==> src/rtl/layernorm_row_stats_if.sv <==
// Row-statistics stream bundle: beat input side (data / data_valid_n / data_ready)
// and the held statistics output side with its active-low update pulse.
interface layernorm_row_stats_if #(
  parameter int INPUT_WIDTH  = 8,
  parameter int INPUT_NUM    = 768,
  parameter int LANES        = 16,
  parameter int SENTENCE_NUM = 128
);
  localparam int SUM_W  = INPUT_WIDTH + $clog2(INPUT_NUM);
  localparam int SQ_W   = 2*INPUT_WIDTH + $clog2(INPUT_NUM);
  localparam int RIDX_W = $clog2(SENTENCE_NUM);

  logic [INPUT_WIDTH*LANES-1:0]   data;
  logic                           data_valid_n;
  logic                           data_ready;
  logic signed [SUM_W-1:0]        sum;
  logic [SQ_W-1:0]                sumsq;
  logic signed [INPUT_WIDTH-1:0]  mean;
  logic [2*INPUT_WIDTH-1:0]       variance;
  logic [RIDX_W-1:0]              row_idx;
  logic                           stats_valid_n;

  modport master (
    output data, data_valid_n,
    input  data_ready, sum, sumsq, mean, variance, row_idx, stats_valid_n
  );

  modport slave (
    input  data, data_valid_n,
    output data_ready, sum, sumsq, mean, variance, row_idx, stats_valid_n
  );
endinterface

==> src/rtl/layernorm_row_stats.sv <==
// Per-row sum / sum-of-squares accumulation followed by a shared 1-bit/cycle
// restoring divider producing floor mean and clamped variance for each row.
module layernorm_row_stats #(
  parameter int INPUT_WIDTH  = 8,
  parameter int INPUT_NUM    = 768,
  parameter int LANES        = 16,
  parameter int SENTENCE_NUM = 128
) (
  input  logic                  clk,
  input  logic                  rst,
  layernorm_row_stats_if.slave  bus
);
  localparam int SUM_W  = INPUT_WIDTH + $clog2(INPUT_NUM);
  localparam int SQ_W   = 2*INPUT_WIDTH + $clog2(INPUT_NUM);
  localparam int BEATS  = INPUT_NUM / LANES;
  localparam int BEAT_W = (BEATS > 1) ? $clog2(BEATS) : 1;
  localparam int RIDX_W = $clog2(SENTENCE_NUM);
  localparam int DCNT_W = $clog2(SQ_W + 1);

  localparam logic [SQ_W:0]       DIVISOR   = (SQ_W+1)'(INPUT_NUM);
  localparam logic [BEAT_W-1:0]   LAST_BEAT = BEAT_W'(BEATS - 1);
  localparam logic [DCNT_W-1:0]   MEAN_LAST = DCNT_W'(SUM_W - 1);
  localparam logic [DCNT_W-1:0]   SQ_LAST   = DCNT_W'(SQ_W - 1);

  typedef enum logic [1:0] {ACCUM, DIV_MEAN, DIV_SQ, FINAL} state_t;

  state_t state, state_nxt;

  logic signed [SUM_W-1:0]         acc_sum;
  logic [SQ_W-1:0]                 acc_sq;
  logic [BEAT_W-1:0]               beat_cnt;
  logic [DCNT_W-1:0]               div_cnt;
  logic [SQ_W:0]                   rem;
  logic [SQ_W-1:0]                 quo;
  logic signed [INPUT_WIDTH-1:0]   mean_q;
  logic [RIDX_W-1:0]               row_cnt;

  logic signed [SUM_W-1:0]         sum_o;
  logic [SQ_W-1:0]                 sumsq_o;
  logic signed [INPUT_WIDTH-1:0]   mean_o;
  logic [2*INPUT_WIDTH-1:0]        var_o;
  logic [RIDX_W-1:0]               row_o;

  logic                            accept;
  logic                            data_ready;
  logic                            stats_valid_n;

  logic signed [INPUT_WIDTH-1:0]   lane;
  logic signed [2*INPUT_WIDTH-1:0] lane_sq;
  logic signed [SUM_W-1:0]         beat_sum;
  logic [SQ_W-1:0]                 beat_sq;
  logic signed [SUM_W-1:0]         sum_nxt;
  logic [SUM_W-1:0]                sum_abs;

  logic [SQ_W:0]                   rem_sh;
  logic                            q_bit;
  logic [SQ_W:0]                   rem_nxt;
  logic [SQ_W-1:0]                 quo_nxt;
  logic signed [SUM_W:0]           q_ext;
  logic signed [SUM_W:0]           mean_full;
  logic signed [2*INPUT_WIDTH-1:0] msq;
  logic signed [SQ_W:0]            d;
  logic [2*INPUT_WIDTH-1:0]        var_nxt;

  assign bus.data_ready    = data_ready;
  assign bus.stats_valid_n = stats_valid_n;
  assign bus.sum           = sum_o;
  assign bus.sumsq         = sumsq_o;
  assign bus.mean          = mean_o;
  assign bus.variance      = var_o;
  assign bus.row_idx       = row_o;

  // State register
  always_ff @(posedge clk or posedge rst) begin
    if (rst) state <= ACCUM;
    else     state <= state_nxt;
  end

  // Next-state: one pass per division, then a single FINAL cycle
  always_comb begin
    state_nxt = state;
    case (state)
      ACCUM:    if (accept && beat_cnt == LAST_BEAT) state_nxt = DIV_MEAN;
      DIV_MEAN: if (div_cnt == MEAN_LAST)            state_nxt = DIV_SQ;
      DIV_SQ:   if (div_cnt == SQ_LAST)              state_nxt = FINAL;
      FINAL:    state_nxt = ACCUM;
      default:  state_nxt = ACCUM;
    endcase
  end

  // Outputs decoded from state
  always_comb begin
    data_ready    = (state == ACCUM);
    stats_valid_n = (state != FINAL);
    accept        = (state == ACCUM) && !bus.data_valid_n;
  end

  // Lane reduction of the current beat
  always_comb begin
    lane     = '0;
    lane_sq  = '0;
    beat_sum = '0;
    beat_sq  = '0;
    for (int unsigned k = 0; k < LANES; k++) begin
      lane     = $signed(bus.data[k*INPUT_WIDTH +: INPUT_WIDTH]);
      lane_sq  = lane * lane;
      beat_sum = beat_sum + SUM_W'(lane);
      beat_sq  = beat_sq + SQ_W'($unsigned(lane_sq));
    end
    sum_nxt = acc_sum + beat_sum;
    sum_abs = sum_nxt[SUM_W-1] ? SUM_W'(-sum_nxt) : SUM_W'(sum_nxt);
  end

  // Restoring divider step plus mean sign fix-up and variance clamp
  always_comb begin
    rem_sh  = (SQ_W+1)'({rem, quo[SQ_W-1]});
    q_bit   = (rem_sh >= DIVISOR);
    rem_nxt = q_bit ? (rem_sh - DIVISOR) : rem_sh;
    quo_nxt = {quo[SQ_W-2:0], q_bit};
    q_ext   = $signed({1'b0, quo_nxt[SUM_W-1:0]});
    // Magnitude division truncates toward zero; negative sums with a
    // non-zero remainder need one more step down to reach the floor.
    if (acc_sum[SUM_W-1])
      mean_full = (rem_nxt == '0) ? -q_ext : (-q_ext - (SUM_W+1)'(1));
    else
      mean_full = q_ext;
    msq     = mean_q * mean_q;
    d       = $signed({1'b0, quo}) - (SQ_W+1)'(msq);
    var_nxt = (d < 0) ? '0 : (2*INPUT_WIDTH)'(d);
  end

  // Accumulators, divider registers and held result registers
  always_ff @(posedge clk or posedge rst) begin
    if (rst) begin
      acc_sum  <= '0;
      acc_sq   <= '0;
      beat_cnt <= '0;
      div_cnt  <= '0;
      rem      <= '0;
      quo      <= '0;
      mean_q   <= '0;
      row_cnt  <= '0;
      sum_o    <= '0;
      sumsq_o  <= '0;
      mean_o   <= '0;
      var_o    <= '0;
      row_o    <= '0;
    end else begin
      case (state)
        ACCUM: begin
          if (accept) begin
            acc_sum <= sum_nxt;
            acc_sq  <= acc_sq + beat_sq;
            if (beat_cnt == LAST_BEAT) begin
              // Divider is loaded on the last-beat edge so the mean pass
              // starts in the very next cycle; the dividend sits in the top
              // bits so SUM_W steps leave the quotient in the low bits.
              beat_cnt <= '0;
              div_cnt  <= '0;
              rem      <= '0;
              quo      <= SQ_W'(sum_abs) << (SQ_W - SUM_W);
            end else begin
              beat_cnt <= beat_cnt + BEAT_W'(1);
            end
          end
        end
        DIV_MEAN: begin
          if (div_cnt == MEAN_LAST) begin
            mean_q  <= INPUT_WIDTH'(mean_full);
            div_cnt <= '0;
            rem     <= '0;
            quo     <= acc_sq;
          end else begin
            div_cnt <= div_cnt + DCNT_W'(1);
            rem     <= rem_nxt;
            quo     <= quo_nxt;
          end
        end
        DIV_SQ: begin
          div_cnt <= div_cnt + DCNT_W'(1);
          rem     <= rem_nxt;
          quo     <= quo_nxt;
        end
        FINAL: begin
          sum_o   <= acc_sum;
          sumsq_o <= acc_sq;
          mean_o  <= mean_q;
          var_o   <= var_nxt;
          row_o   <= row_cnt;
          row_cnt <= row_cnt + RIDX_W'(1);
          acc_sum <= '0;
          acc_sq  <= '0;
          div_cnt <= '0;
        end
        default: ;
      endcase
    end
  end
endmodule

==> src/flat_wrapper.sv <==
// flat-port wrapper written by rule: the top's interface ports become plain ports
module layernorm_row_stats_flat 
#(
  parameter int INPUT_WIDTH  = 8,
  parameter int INPUT_NUM    = 768,
  parameter int LANES        = 16,
  parameter int SENTENCE_NUM = 128
)
  (clk, rst, bus_data, bus_data_valid_n, bus_data_ready, bus_sum, bus_sumsq, bus_mean, bus_variance, bus_row_idx, bus_stats_valid_n);
  layernorm_row_stats_if #(.INPUT_WIDTH(INPUT_WIDTH), .INPUT_NUM(INPUT_NUM), .LANES(LANES), .SENTENCE_NUM(SENTENCE_NUM)) bus_i ();
  input  logic clk;
  input  logic rst;
  input wire logic [$bits(bus_i.data)-1:0] bus_data;
  input wire logic [$bits(bus_i.data_valid_n)-1:0] bus_data_valid_n;
  output wire logic [$bits(bus_i.data_ready)-1:0] bus_data_ready;
  output wire logic [$bits(bus_i.sum)-1:0] bus_sum;
  output wire logic [$bits(bus_i.sumsq)-1:0] bus_sumsq;
  output wire logic [$bits(bus_i.mean)-1:0] bus_mean;
  output wire logic [$bits(bus_i.variance)-1:0] bus_variance;
  output wire logic [$bits(bus_i.row_idx)-1:0] bus_row_idx;
  output wire logic [$bits(bus_i.stats_valid_n)-1:0] bus_stats_valid_n;
  assign bus_i.data = bus_data;
  assign bus_i.data_valid_n = bus_data_valid_n;
  assign bus_data_ready = bus_i.data_ready;
  assign bus_sum = bus_i.sum;
  assign bus_sumsq = bus_i.sumsq;
  assign bus_mean = bus_i.mean;
  assign bus_variance = bus_i.variance;
  assign bus_row_idx = bus_i.row_idx;
  assign bus_stats_valid_n = bus_i.stats_valid_n;
  layernorm_row_stats #(.INPUT_WIDTH(INPUT_WIDTH), .INPUT_NUM(INPUT_NUM), .LANES(LANES), .SENTENCE_NUM(SENTENCE_NUM)) u_core (.clk(clk), .rst(rst), .bus(bus_i));
endmodule
==> config.mk <==
export PLATFORM = asap7
export DESIGN_NAME = layernorm_row_stats_flat
export DESIGN_NICKNAME = d
export VERILOG_FILES = /design/src/rtl/layernorm_row_stats_if.sv /design/src/rtl/layernorm_row_stats.sv /design/src/flat_wrapper.sv
export SDC_FILE = /design/constraint.sdc
export NUM_CORES = 2
export LEC_CHECK = 0
export ABC_AREA = 1
export ABC_CLOCK_PERIOD_IN_PS = 3400
export BUFFER_PORTS_ARGS = -buffer_cell BUFx2_ASAP7_75t_R
export CORE_ASPECT_RATIO = 1.1
export CORE_UTILIZATION = 37
export CORNER = WC
export CTS_BUF_LIST = BUFx8_ASAP7_75t_R
export DETAILED_ROUTE_END_ITERATION = 6
export MAX_ROUTING_LAYER = M5
export SLEW_MARGIN = 20
export SYNTH_ARGS = -nofsm -noshare
export SYNTH_HDL_FRONTEND = slang
export SYNTH_SLANG_ARGS = --single-unit
==> constraint.sdc <==
# times in ps, capacitances in fF
create_clock -name clk -period 3400 [get_ports clk]
set_clock_uncertainty 5 [all_clocks]
set_input_delay 0 -clock clk [delete_from_list [all_inputs] [get_ports clk]]
set_output_delay 0 -clock clk [all_outputs]
set_load 2 [all_outputs]
==> flow_summary.html <==
<table>
<tr><th>Metric</th><th>Value</th></tr>
<tr><th colspan="2">Run status</th></tr>
<tr><td>Run status</td><td>finished, final reports clean</td></tr>
<tr><th colspan="2">GRT</th></tr>
<tr><td>Leftover overflow at the end of global routing</td><td>0</td></tr>
<tr><td>GRT Resource Usage Total</td><td>about an eighth</td></tr>
<tr><td>Maximum number of pins on one net before global-route repair</td><td>81</td></tr>
<tr><td>Wire length of the first global-routing pass</td><td>~23 mm</td></tr>
<tr><td>Number of global-route vias before repair</td><td>between 40000 and 50000</td></tr>
<tr><th colspan="2">Drt</th></tr>
<tr><td>Average wire per cell in the routed design</td><td>approximately 2.4 microns</td></tr>
<tr><td>Count of vias placed by the detailed router</td><td>around 44000</td></tr>
<tr><td>Ratio of routed vias to standard cells</td><td>6.95</td></tr>
<tr><td>DRT antenna net count</td><td>0</td></tr>
<tr><td>Count of routing violations after the opening detailed-route iteration</td><td>~1200</td></tr>
<tr><td>DRC violation count after routing</td><td>0</td></tr>
<tr><td>First-pass iteration count of the detailed router</td><td>4</td></tr>
<tr><td>Wire length after detailed routing</td><td>~15 mm</td></tr>
<tr><th colspan="2">Timing</th></tr>
<tr><td>Final worst-path setup slack</td><td>between 1000 and 1500 ps</td></tr>
<tr><td>Slew Viols, Final</td><td>0</td></tr>
<tr><td>RSZ-0062 raised after global routing</td><td>no</td></tr>
<tr><td>Sum Neg Setup Slack</td><td>0 ps</td></tr>
<tr><td>Slew Limit Headroom</td><td>just over 20%</td></tr>
<tr><td>Measured slew at the worst slew-check pin</td><td>approximately 260 ps</td></tr>
<tr><td>Final critical delay including setup and external delays</td><td>between 2000 and 2500 ps</td></tr>
<tr><td>Period utilization</td><td>about 65%</td></tr>
<tr><td>Final number of setup-violating endpoints</td><td>0</td></tr>
<tr><td>Final count of hold timing violations</td><td>0</td></tr>
<tr><td>Peak Freq</td><td>between 0.4 and 0.5 GHz</td></tr>
<tr><th colspan="2">Flow run</th></tr>
<tr><td>Max-cap violations</td><td>0</td></tr>
<tr><th colspan="2">Setup path</th></tr>
<tr><td>Worst Reg2Reg Path Length in Cells</td><td>34</td></tr>
<tr><td>Classification of the worst setup path</td><td>in2reg</td></tr>
<tr><td>Cell type of the slowest stage on the worst timing path</td><td>FAx1</td></tr>
<tr><td>Max incr delay on CP</td><td>around 140 ps</td></tr>
<tr><td>Library cell appearing most often on the critical path</td><td>FAx1</td></tr>
<tr><td>CP delay by family, top</td><td>adder cells</td></tr>
<tr><td>Critical Path Sink Type</td><td>flop</td></tr>
<tr><td>Number of gates on the worst path with buffers counted</td><td>42</td></tr>
<tr><td>CP arrival</td><td>2285 ps</td></tr>
<tr><td>Critical path buffers and inverters</td><td>11</td></tr>
<tr><td>Setup slack on the worst flop-to-flop path</td><td>roughly 1500 ps</td></tr>
<tr><td>Worst-path maximum fanout</td><td>14</td></tr>
<tr><td>Worst R2R Start</td><td>u_core.acc_sum[2]$_DFFE_PP0P_</td></tr>
<tr><td>Critical Path Start Type</td><td>primary input</td></tr>
<tr><td>WP data required</td><td>between 3000 and 4000 ps</td></tr>
<tr><td>Reg-to-reg endpoint</td><td>u_core.quo[12]$_DFFE_PP0P_</td></tr>
<tr><th colspan="2">Synthesis</th></tr>
<tr><td>Yosys top cell area share</td><td>26.7%</td></tr>
<tr><td>Synth top area cells</td><td>FAx1, DFFASRHQNx1, INVx1, XOR2x2, NOR2x1</td></tr>
<tr><td>Async set or reset register ratio after synthesis</td><td>100%</td></tr>
<tr><td>Warning count from the yosys run</td><td>1</td></tr>
<tr><td>Yosys reg bits</td><td>around 200</td></tr>
<tr><td>Synth unique cells</td><td>44</td></tr>
<tr><td>Cell area after synthesis</td><td>around 650 sq um</td></tr>
<tr><td>Post-Synthesis Cells</td><td>about 5700</td></tr>
<tr><td>Post-synthesis sequential area ratio</td><td>roughly 12%</td></tr>
<tr><td>Post-synthesis average cell area</td><td>~0.11 sq um</td></tr>
<tr><td>Cell type with the highest aggregate area in the netlist</td><td>FAx1</td></tr>
<tr><td>Top_reg_cell synth</td><td>DFFASRHQNx1</td></tr>
<tr><th colspan="2">Clock network</th></tr>
<tr><td>Hold buffer count at cts</td><td>4</td></tr>
<tr><td>Total CTS buffers</td><td>17</td></tr>
<tr><td>Clock latency on the worst-skew pair</td><td>between 100 and 150 ps</td></tr>
<tr><td>Clock-pin slew reported for the worst setup and hold paths after clock tree synthesis</td><td>roughly 30 ps</td></tr>
<tr><td>Clock Root Buffer</td><td>BUFx8</td></tr>
<tr><td>Bufs on Longest Clock Path</td><td>2</td></tr>
<tr><td>Clock sinks</td><td>a little under 200</td></tr>
<tr><td>Depth of the CTS H-tree</td><td>4</td></tr>
<tr><td>Post-CTS Repair Setup Buffers</td><td>0</td></tr>
<tr><td>Clock tree from TritonCTS</td><td>built</td></tr>
<tr><th colspan="2">Floorplan</th></tr>
<tr><td>Rows</td><td>~160</td></tr>
<tr><td>Die X</td><td>about 42 microns</td></tr>
<tr><td>Placeable core area</td><td>about 1700 sq um</td></tr>
<tr><td>DIE HEIGHT</td><td>around 46 microns</td></tr>
<tr><td>Area enclosed by the die boundary</td><td>between 1500 and 2000 sq um</td></tr>
<tr><td>Initial cell density of the core</td><td>a little under two fifths</td></tr>
<tr><td>I/O pin count</td><td>around 210</td></tr>
<tr><th colspan="2">Hold path</th></tr>
<tr><td>Path type of the worst min-delay path</td><td>in2reg</td></tr>
<tr><td>Worst hold start</td><td>bus_data_valid_n</td></tr>
<tr><td>Hold path cells</td><td>6</td></tr>
<tr><td>Hold EP</td><td>u_core.acc_sq[21]$_DFFE_PP0P_</td></tr>
<tr><th colspan="2">Placed design</th></tr>
<tr><td>Post-Place Worst Slack</td><td>1085 ps</td></tr>
<tr><td>Total instance count after detailed placement</td><td>about 6300</td></tr>
<tr><td>Number of buffers added on ports</td><td>just over 200</td></tr>
<tr><td>Final GP Congestion</td><td>just under 0.7</td></tr>
<tr><td>Final HPWL DP</td><td>approximately 13 mm</td></tr>
<tr><th colspan="2">Layout</th></tr>
<tr><td>Ratio of cells with drive above 1 in the final layout</td><td>24.3%</td></tr>
<tr><td>Diode insertion count for antenna repair</td><td>0</td></tr>
<tr><td>Fillers</td><td>8882</td></tr>
<tr><td>Post-layout net count</td><td>between 6000 and 7000</td></tr>
<tr><td>Area overhead of the layout relative to synthesis</td><td>3.62%</td></tr>
<tr><td>Count of placed standard cells in the final layout, fillers left out</td><td>between 6000 and 7000</td></tr>
</table>
worst reg2reg max path: cells and delay by family, from the launching register on:
kind	cells	stage delay, ps
AND/OR/NAND/NOR	4	145
adder cells (fa/ha/maj)	14	912
buffers and inverters	8	340
flip-flops	1	116
AO/OA/AOI/OAI	6	264
XOR/XNOR	2	127
logic make-up after synthesis:
group | synth area share (%)
compound gates | 14.4
xor+xnor | 13.1
fa+ha+maj | 28.2
buf+inv | 14.1
flops | 11.6
other cells | 0.00672
simple gates | 18.6
cells in the final DEF (no fill, tap or decap), types with 6 or more instances in the layout:
| cell | netlist | final |
|---|---|---|
| NAND2x1 | 339 | 339 |
| OA21x2 | 127 | 127 |
| OAI22x1 | 59 | 59 |
| BUFx8 | 0 | 19 |
| XOR2x2 | 416 | 416 |
| NAND3x1 | 11 | 11 |
| NOR3x1 | 9 | 9 |
| FAx1 | 851 | 851 |
| NOR2x1 | 389 | 389 |
| OA22x2 | 14 | 14 |
| OR2x2 | 25 | 25 |
| NOR2x2 | 9 | 9 |
| OAI21x1 | 67 | 67 |
| AND3x1 | 89 | 89 |
| AOI221x1 | 13 | 13 |
| INVx2 | 6 | 13 |
| AO22x1 | 27 | 27 |
| BUFx2 | 258 | 220 |
| OR3x1 | 80 | 80 |
| AOI21x1 | 74 | 74 |
| AO221x1 | 14 | 14 |
| AO21x1 | 304 | 303 |
| DFFASRHQNx1 | 199 | 199 |
| MAJx2 | 75 | 75 |
| OA211x2 | 24 | 24 |
| XNOR2x2 | 108 | 108 |
| AND2x2 | 350 | 350 |
| AOI22x1 | 33 | 33 |
| AND4x1 | 7 | 7 |
| AO32x1 | 91 | 91 |
| NAND3x2 | 6 | 6 |
| TIEHIx1 | 1 | 199 |
| INVx1 | 1620 | 1617 |
state kept, by name, summed over array words and instances (netlist names):
| register | flops |
|---|---|
| u_core.acc_sq | 26 |
| u_core.bus.sumsq | 26 |
| u_core.quo | 26 |
| u_core.rem | 26 |
| u_core.acc_sum | 18 |
| u_core.bus.sum | 18 |
| u_core.bus.variance | 16 |
| u_core.bus.mean | 8 |
| u_core.mean_q | 8 |
| u_core.bus.row_idx | 7 |
| u_core.row_cnt | 7 |
| u_core.beat_cnt | 6 |
| u_core.div_cnt | 5 |
| u_core.state | 2 |
cell type report:
type	instances	area (sq um)	area share [%]
multi-input cells	3637	483	71.7
well taps	406	11.8	1.76
repair buffers	234	18.6	2.76
clock inverters	14	1.84	0.273
flip-flops and latches	199	75.4	11.2
inverters	1626	71.3	10.6
tie cells	199	8.70	1.29
clock buffers	18	3.15	0.467
through the flow:
| stage | utilization, % | hold WS, ps | instance area [sq um] |
|---|---|---|---|
| after floorplan | - | 67.9 | 659 |
| after global placement | 38.2 | 49.1 | 667 |
| after detailed placement | 38.2 | 48.3 | 667 |
| after CTS | 38.5 | 10.4 | 672 |
| after global routing | 38.6 | 8.03 | 674 |
| final | 38.6 | 14.3 | 674 |
synth_stat cells, drive strengths merged, types with 89 or more instances:
cell type / n
XNOR2: 110
BUF: 277
AO21: 304
FA: 851
NOR2: 398
AND3: 89
NAND2: 344
AO32: 91
OA21: 127
DFFASRHQN: 199
AND2: 353
XOR2: 420
INV: 1626
how the worst max path moves through the flow:
stage,startpoint,endpoint
after global routing,bus_data[7],u_core.acc_sq[20]$_DFFE_PP0P_
final,bus_data[7],u_core.acc_sq[20]$_DFFE_PP0P_
after global placement,bus_data[7],u_core.acc_sq[20]$_DFFE_PP0P_
after detailed placement,bus_data[7],u_core.acc_sq[20]$_DFFE_PP0P_
after floorplan,bus_data[3],u_core.acc_sq[20]$_DFFE_PP0P_
after CTS,bus_data[7],u_core.acc_sq[20]$_DFFE_PP0P_
routing by layer:
| metal | track usage (%) | up-vias | wire [microns] |
|---|---|---|---|
| M4 | 2.19 | 181 | 1480 |
| M7 | - | - | 0 |
| M6 | - | 0 | 0 |
| M2 | 21.5 | 26144 | 5160 |
| M1 | - | 15335 | - |
| M5 | 1.80 | 0 | 470 |
| M3 | 20.7 | 2345 | 7980 |
Power is left out: the tool's default activity adds up to more than one toggle a clock period on the data nets, which glitch-free logic cannot reach.
